File: config.mk
export PLATFORM = asap7
export DESIGN_NAME = mlp_sequencer
export DESIGN_NICKNAME = d
export VERILOG_FILES = /design/src/rtl/mlp_sequencer.sv
export SDC_FILE = /design/constraint.sdc
export NUM_CORES = 2
export LEC_CHECK = 0
export ABC_CLOCK_PERIOD_IN_PS = 2110
export BUFFER_PORTS_ARGS = -buffer_cell BUFx4_ASAP7_75t_R
export CORE_MARGIN = 3
export CORE_UTILIZATION = 60
export CORNER = TC
export DETAILED_ROUTE_END_ITERATION = 12
export GPL_TIMING_DRIVEN = 1
export PLACE_DENSITY = 0.77
export RECOVER_POWER = 100
export SETUP_SLACK_MARGIN = 20.0
export SLEW_MARGIN = 20
export SYNTH_ARGS = -nofsm -noshare
export SYNTH_HDL_FRONTEND = slang
export SYNTH_SLANG_ARGS = --single-unit
File: constraint.sdc
# times in ps, capacitances in fF
create_clock -name ADC_CLK_10 -period 2110 [get_ports ADC_CLK_10]
set_clock_uncertainty 15 [all_clocks]
set_input_delay 211 -clock ADC_CLK_10 [delete_from_list [all_inputs] [get_ports ADC_CLK_10]]
set_output_delay 211 -clock ADC_CLK_10 [all_outputs]
set_load 2 [all_outputs]
File: src/rtl/mlp_sequencer.sv
// Time-multiplexed MLP sequencer (one 32x16 multiplier, 48-bit acc, ReLU-clamped hidden layer). MLP_SEQ_SAT_EN: saturating acc.
// Latency: done 123 cycles after start at defaults. Backpressure: none; start is ignored while busy or in DONE.
module mlp_sequencer #(
  parameter int N_IN  = 6,
  parameter int N_HID = 7,
  parameter int AW    = 6
) (
  input  logic          ADC_CLK_10,
  input  logic          clear,
  input  logic          start,
  output logic [2:0]    in_addr,
  input  logic [31:0]   in_data,
  output logic [AW-1:0] w_addr,
  input  logic [15:0]   w_data,
  output logic          busy,
  output logic          done,
  output logic [31:0]   y,
  output logic [3:0]    resultado
);
  localparam int CW     = $clog2(((N_IN > N_HID) ? N_IN : N_HID) + 1);
  localparam int O_BASE = N_HID * (N_IN + 1);

  typedef enum logic [2:0] {
    IDLE, H_ADDR, H_ACC, H_ACT, O_ADDR, O_ACC, CLASSIFY, DONE
  } state_t;

  state_t state, state_nx;

  logic [CW-1:0]      h_cnt, k_cnt;
  logic signed [47:0] acc;
  logic signed [15:0] hid [N_HID];
  logic signed [31:0] y_hold;

  logic               out_phase, bias_term;
  logic signed [15:0] hid_sel;
  logic signed [31:0] mul_a;
  logic signed [47:0] prod, term, acc_sum;
  logic signed [31:0] h_val, y_cl;
  logic signed [15:0] h_relu;
  logic [3:0]         class_code;

  always_ff @(posedge ADC_CLK_10 or posedge clear) begin
    if (clear) state <= IDLE;
    else       state <= state_nx;
  end

  // Addresses follow the term counters, so they stay stable across each ADDR/ACC pair.
  always_comb begin
    state_nx  = state;
    in_addr   = '0;
    w_addr    = '0;
    out_phase = (state == O_ADDR) || (state == O_ACC);
    case (state)
      IDLE:     if (start) state_nx = H_ADDR;
      H_ADDR:   state_nx = H_ACC;
      H_ACC:    state_nx = (k_cnt == CW'(N_IN)) ? H_ACT : H_ADDR;
      H_ACT:    state_nx = (h_cnt == CW'(N_HID - 1)) ? O_ADDR : H_ADDR;
      O_ADDR:   state_nx = O_ACC;
      O_ACC:    state_nx = (k_cnt == CW'(N_HID)) ? CLASSIFY : O_ADDR;
      CLASSIFY: state_nx = DONE;
      DONE:     state_nx = IDLE;
      default:  state_nx = IDLE;
    endcase
    if (out_phase) begin
      w_addr = AW'(O_BASE + int'(k_cnt));
    end else begin
      w_addr = AW'(int'(h_cnt) * (N_IN + 1) + int'(k_cnt));
      if (k_cnt < CW'(N_IN)) in_addr = 3'(k_cnt);
    end
  end

  always_comb begin
    hid_sel   = (k_cnt < CW'(N_HID)) ? hid[k_cnt] : '0;
    mul_a     = out_phase ? 32'(hid_sel) : $signed(in_data);
    prod      = 48'(mul_a) * 48'($signed(w_data));
    bias_term = out_phase ? (k_cnt == CW'(N_HID)) : (k_cnt == CW'(N_IN));
    term      = prod;
    if (bias_term)
      term = out_phase ? {{24{w_data[15]}}, w_data, 8'h00}
                       : {{16{w_data[15]}}, w_data, 16'h0000};
  end

`ifdef MLP_SEQ_SAT_EN
  logic signed [48:0] sum_wide;

  always_comb begin
    sum_wide = {acc[47], acc} + {term[47], term};
    acc_sum  = sum_wide[47:0];
    if (sum_wide[48] != sum_wide[47])
      acc_sum = sum_wide[48] ? {1'b1, 47'b0} : {1'b0, {47{1'b1}}};
    y_cl = acc[31:0];
    if (acc[47:31] != {17{acc[47]}})
      y_cl = acc[47] ? 32'sh8000_0000 : 32'sh7FFF_FFFF;
  end
`else
  always_comb begin
    acc_sum = acc + term;
    y_cl    = acc[31:0];
  end
`endif

  always_comb begin
    h_val  = acc[47:16];
    h_relu = h_val[15:0];
    if (h_val > 32'sd256)  h_relu = 16'sd256;
    else if (h_val < 0)    h_relu = '0;
    if (y_hold > 32'sh9999)      class_code = 4'd4;
    else if (y_hold > 32'sh8000) class_code = 4'd5;
    else if (y_hold > 32'sh6666) class_code = 4'd6;
    else                         class_code = 4'd2;
  end

  always_ff @(posedge ADC_CLK_10 or posedge clear) begin
    if (clear) begin
      busy      <= 1'b0;
      done      <= 1'b0;
      y         <= '0;
      resultado <= '0;
      acc       <= '0;
      y_hold    <= '0;
      h_cnt     <= '0;
      k_cnt     <= '0;
      for (int i = 0; i < N_HID; i++) hid[i] <= '0;
    end else begin
      done <= 1'b0;
      case (state)
        IDLE: if (start) begin
          busy  <= 1'b1;
          acc   <= '0;
          h_cnt <= '0;
          k_cnt <= '0;
        end
        H_ACC, O_ACC: begin
          acc   <= acc_sum;
          k_cnt <= bias_term ? '0 : k_cnt + CW'(1);
        end
        H_ACT: begin
          hid[h_cnt] <= h_relu;
          acc        <= '0;
          h_cnt      <= (h_cnt == CW'(N_HID - 1)) ? '0 : h_cnt + CW'(1);
        end
        CLASSIFY: begin
          y_hold <= y_cl;
          acc    <= '0;
        end
        DONE: begin
          y         <= y_hold;
          resultado <= class_code;
          done      <= 1'b1;
          busy      <= 1'b0;
        end
        default: ;
      endcase
    end
  end
endmodule

==> out/qor.csv <==
stage,metric,value,unit
grt,global-route wire length before repair,16.0,mm
timing,final critical-path required period,1724,ps
clock_network,Worst-Skew Late Latency,93,ps
route,drt wl/cell,2.34,um
grt,Overflow after GRT,0,
yosys,top-area cell type share of the netlist area,0.209,
die,die span in x,33.5,um
finish,most frequent cells in the layout,"INVx1 (897), FAx1 (464), AND3x1 (368)",
place,Placer Congestion,0.615,
yosys,ys flop type,DFFASRHQNx1,
route,drt via density,7.66,
die,die height,33.5,um
timing,fmax,580,MHz
yosys,largest cells by area after synthesis,"FAx1 (21%), DFFASRHQNx1 (16%), INVx1 (8.6%)",
yosys,XOR/XNOR share of the synthesized area,0.0951,
finish,multi-input logic area,327,um^2
clock_network,Root Buffer,BUFx8,
die,# IOs,98,
critical_path,crit-path most repeated cell,FAx1,
yosys,largest family of logic cells by synthesized area,simple AND/OR/NAND/NOR gates,
die,Initial Util,0.606,
timing,final setup fails,0,
critical_path,Critical Path Slowest Stage Cell,DFFASRHQNx1,
clock_network,CTS H-Tree Depth,4,
flow_run,max_cap viols,1,
yosys,Yosys top cell by area,FAx1,
die,Rows,101,
critical_path,Reg2Reg Launch Point,k_cnt[0],
critical_path,crit path launch,k_cnt[0],
route,Routed M2 length,3.53,mm
critical_path,kind of critical path,flop to flop,
yosys,Synth Register Bits,189,
finish,"commonest non-fill, non-tap cell in the layout",INVx1,
yosys,synth warn,1,
die,Core ar.,750,um^2
timing,Slew headroom,-0.720,
clock_network,TritonCTS clock tree,done,
worst_hold_path,hold depth,1,
yosys,post-synthesis simple-gate area fraction,0.245,
clock_network,Post-CTS Setup Inserts,0,
place,Post-DP HPWL,7.84,mm
yosys,"Cell Area, Synth",454,um^2
timing,"Hold Vio Cnt, Final",0,
run_status,status,"complete, but fails checks",
run_status,failing checks,"max-capacitance violations, max-slew violations",
timing,RSZ-0062 raised after global routing,false,
worst_hold_path,HP Start,acc[6],
route,via count,33100,
finish,Area Growth Syn to Fin,4.31,%
critical_path,Critical Path RT,2156,ps
yosys,library cells used by synthesis,51,
clock_network,clk sinks,189,
finish,nets@finish,4576,
route,# DRC,0,
route,max layer used,M6,
grt,gr usage total,0.109,
finish,ratio of cells with drive above 1 in the final layout,0.252,
critical_path,Critical Path Start Type,flop,
yosys,sequential share of the synthesized area,0.158,
yosys,Compound-Gate Fraction of Synth Area,0.146,
yosys,Synth async-reset ratio,1.00,
place,Port Buf Inserts,96,
critical_path,CP max FO,26,
finish,antenna cells,0,
finish,Final Util,0.632,
critical_path,Worst Path Arrival,1771,ps
route,"antenna viol nets, final",0,
finish,sequential cell area,71.6,um^2
finish,Fillers,4096,
critical_path,crit end category,flop,
critical_path,max incr delay on CP,145,ps
clock_network,# hold bufs at CTS,0,
route,WL M3,4.74,mm
timing,Slew @ Worst Pin,550,ps
timing,Max Slew Vio Count,65,
clock_network,CTS max path bufs,2,
route,Initial DRC Count,900,
die,die area,1120,um^2
yosys,syn_area_per_cell,0.115,um^2
route,wire length on M4,1.67,mm
timing,period utilization,0.817,
route,iteration count of the initial detailed-routing pass,6,
critical_path,Reg2Reg Depth,38,
clock_network,Post-CTS Resized,0,
worst_hold_path,Hold Path Class,flop to flop,
grt,vias in the first global route,29500,
timing,post-route setup TNS,0,ps
yosys,post-synthesis adder-cell area fraction,0.235,
clock_network,CTS buffer count,17,
route,WL final,10.1,mm
yosys,Post-Synthesis Cells,3953,
clock_network,Worst-path clk slew,16,ps
grt,largest net degree at the start of global routing,127,
## path summary, 6_finish.rpt
| path | end | slack (ps) |
|---|---|---|
| worst max-delay path | acc[44] | 386 |
| worst min register to register | acc[6] | 41 |
| max in group asynchronous | acc[14] | 1496 |
| worst min-delay path | acc[6] | 41 |
| worst max register to register | acc[44] | 386 |
| min in group asynchronous | y[1] | 248 |
## through the flow
stage               instances  hold slack (ps)  instance area, um^2  setup slack, ps
floorplan                4141             40.2                  462              637
global placement         4292             42.1                  465              471
detailed placement       4292             42.5                  465              460
CTS                      4324             42.1                  474              456
global route             4327             43.6                  474              334
finish                   4327             41.4                  474              386
## cells in the mapped netlist (14+ instances only)
cell type,count
AND2x2,236
AND3x1,368
AND4x1,35
AO21x1,177
AO221x1,14
AO22x1,19
AO32x1,18
AOI211x1,16
AOI21x1,47
BUFx2,204
DFFASRHQNx1,189
FAx1,464
INVx1,897
MAJx2,90
NAND2x1,305
NOR2x1,111
OA211x2,34
OA21x2,149
OAI21x1,56
OAI22x1,18
OR2x2,69
OR3x1,62
OR4x1,16
XNOR2x2,167
XOR2x2,98
## metal layers
layer	global-route usage	up-vias
M7	0	-
M6	0	0
M5	0.0151	4
M4	0.0305	146
M3	0.206	2855
M2	0.280	18800
M1	-	11300
## sequential cells by signal, summed over array words and instances (netlist names), 3 cells and up
name,count
acc,48
h_cnt,3
hid,63
k_cnt,3
resultado,3
state,3
y,32
y_hold,32
## kinds of logic after synthesis
kind of cell	count (synthesis)
AND/OR/NAND/NOR	1240
XOR/XNOR	269
buffers and inverters	1112
flip-flops	189
adder cells (fa/ha/maj)	554
other	2
AO/OA/AOI/OAI	587
## final cells by class
class	instances	share of cell area
multi-input combinational	2650	0.691
sequential	189	0.151
inverter	899	0.0831
clock inverter	13	0.00606
tap	253	0.0156
timing repair buffer	114	0.0243
clock buffer	19	0.0117
tie	190	0.0175
## worst max-delay path: cells and delay by family, from the launching register on
kind	cells	cell delay, ps
buffers and inverters	3	167
XOR/XNOR	5	178
AO/OA/AOI/OAI	11	404
flip-flops	1	145
AND/OR/NAND/NOR	9	310
adder cells (fa/ha/maj)	10	462
Power is left out: the tool's default activity adds up to more than one toggle a clock period on the data nets, which glitch-free logic cannot reach.
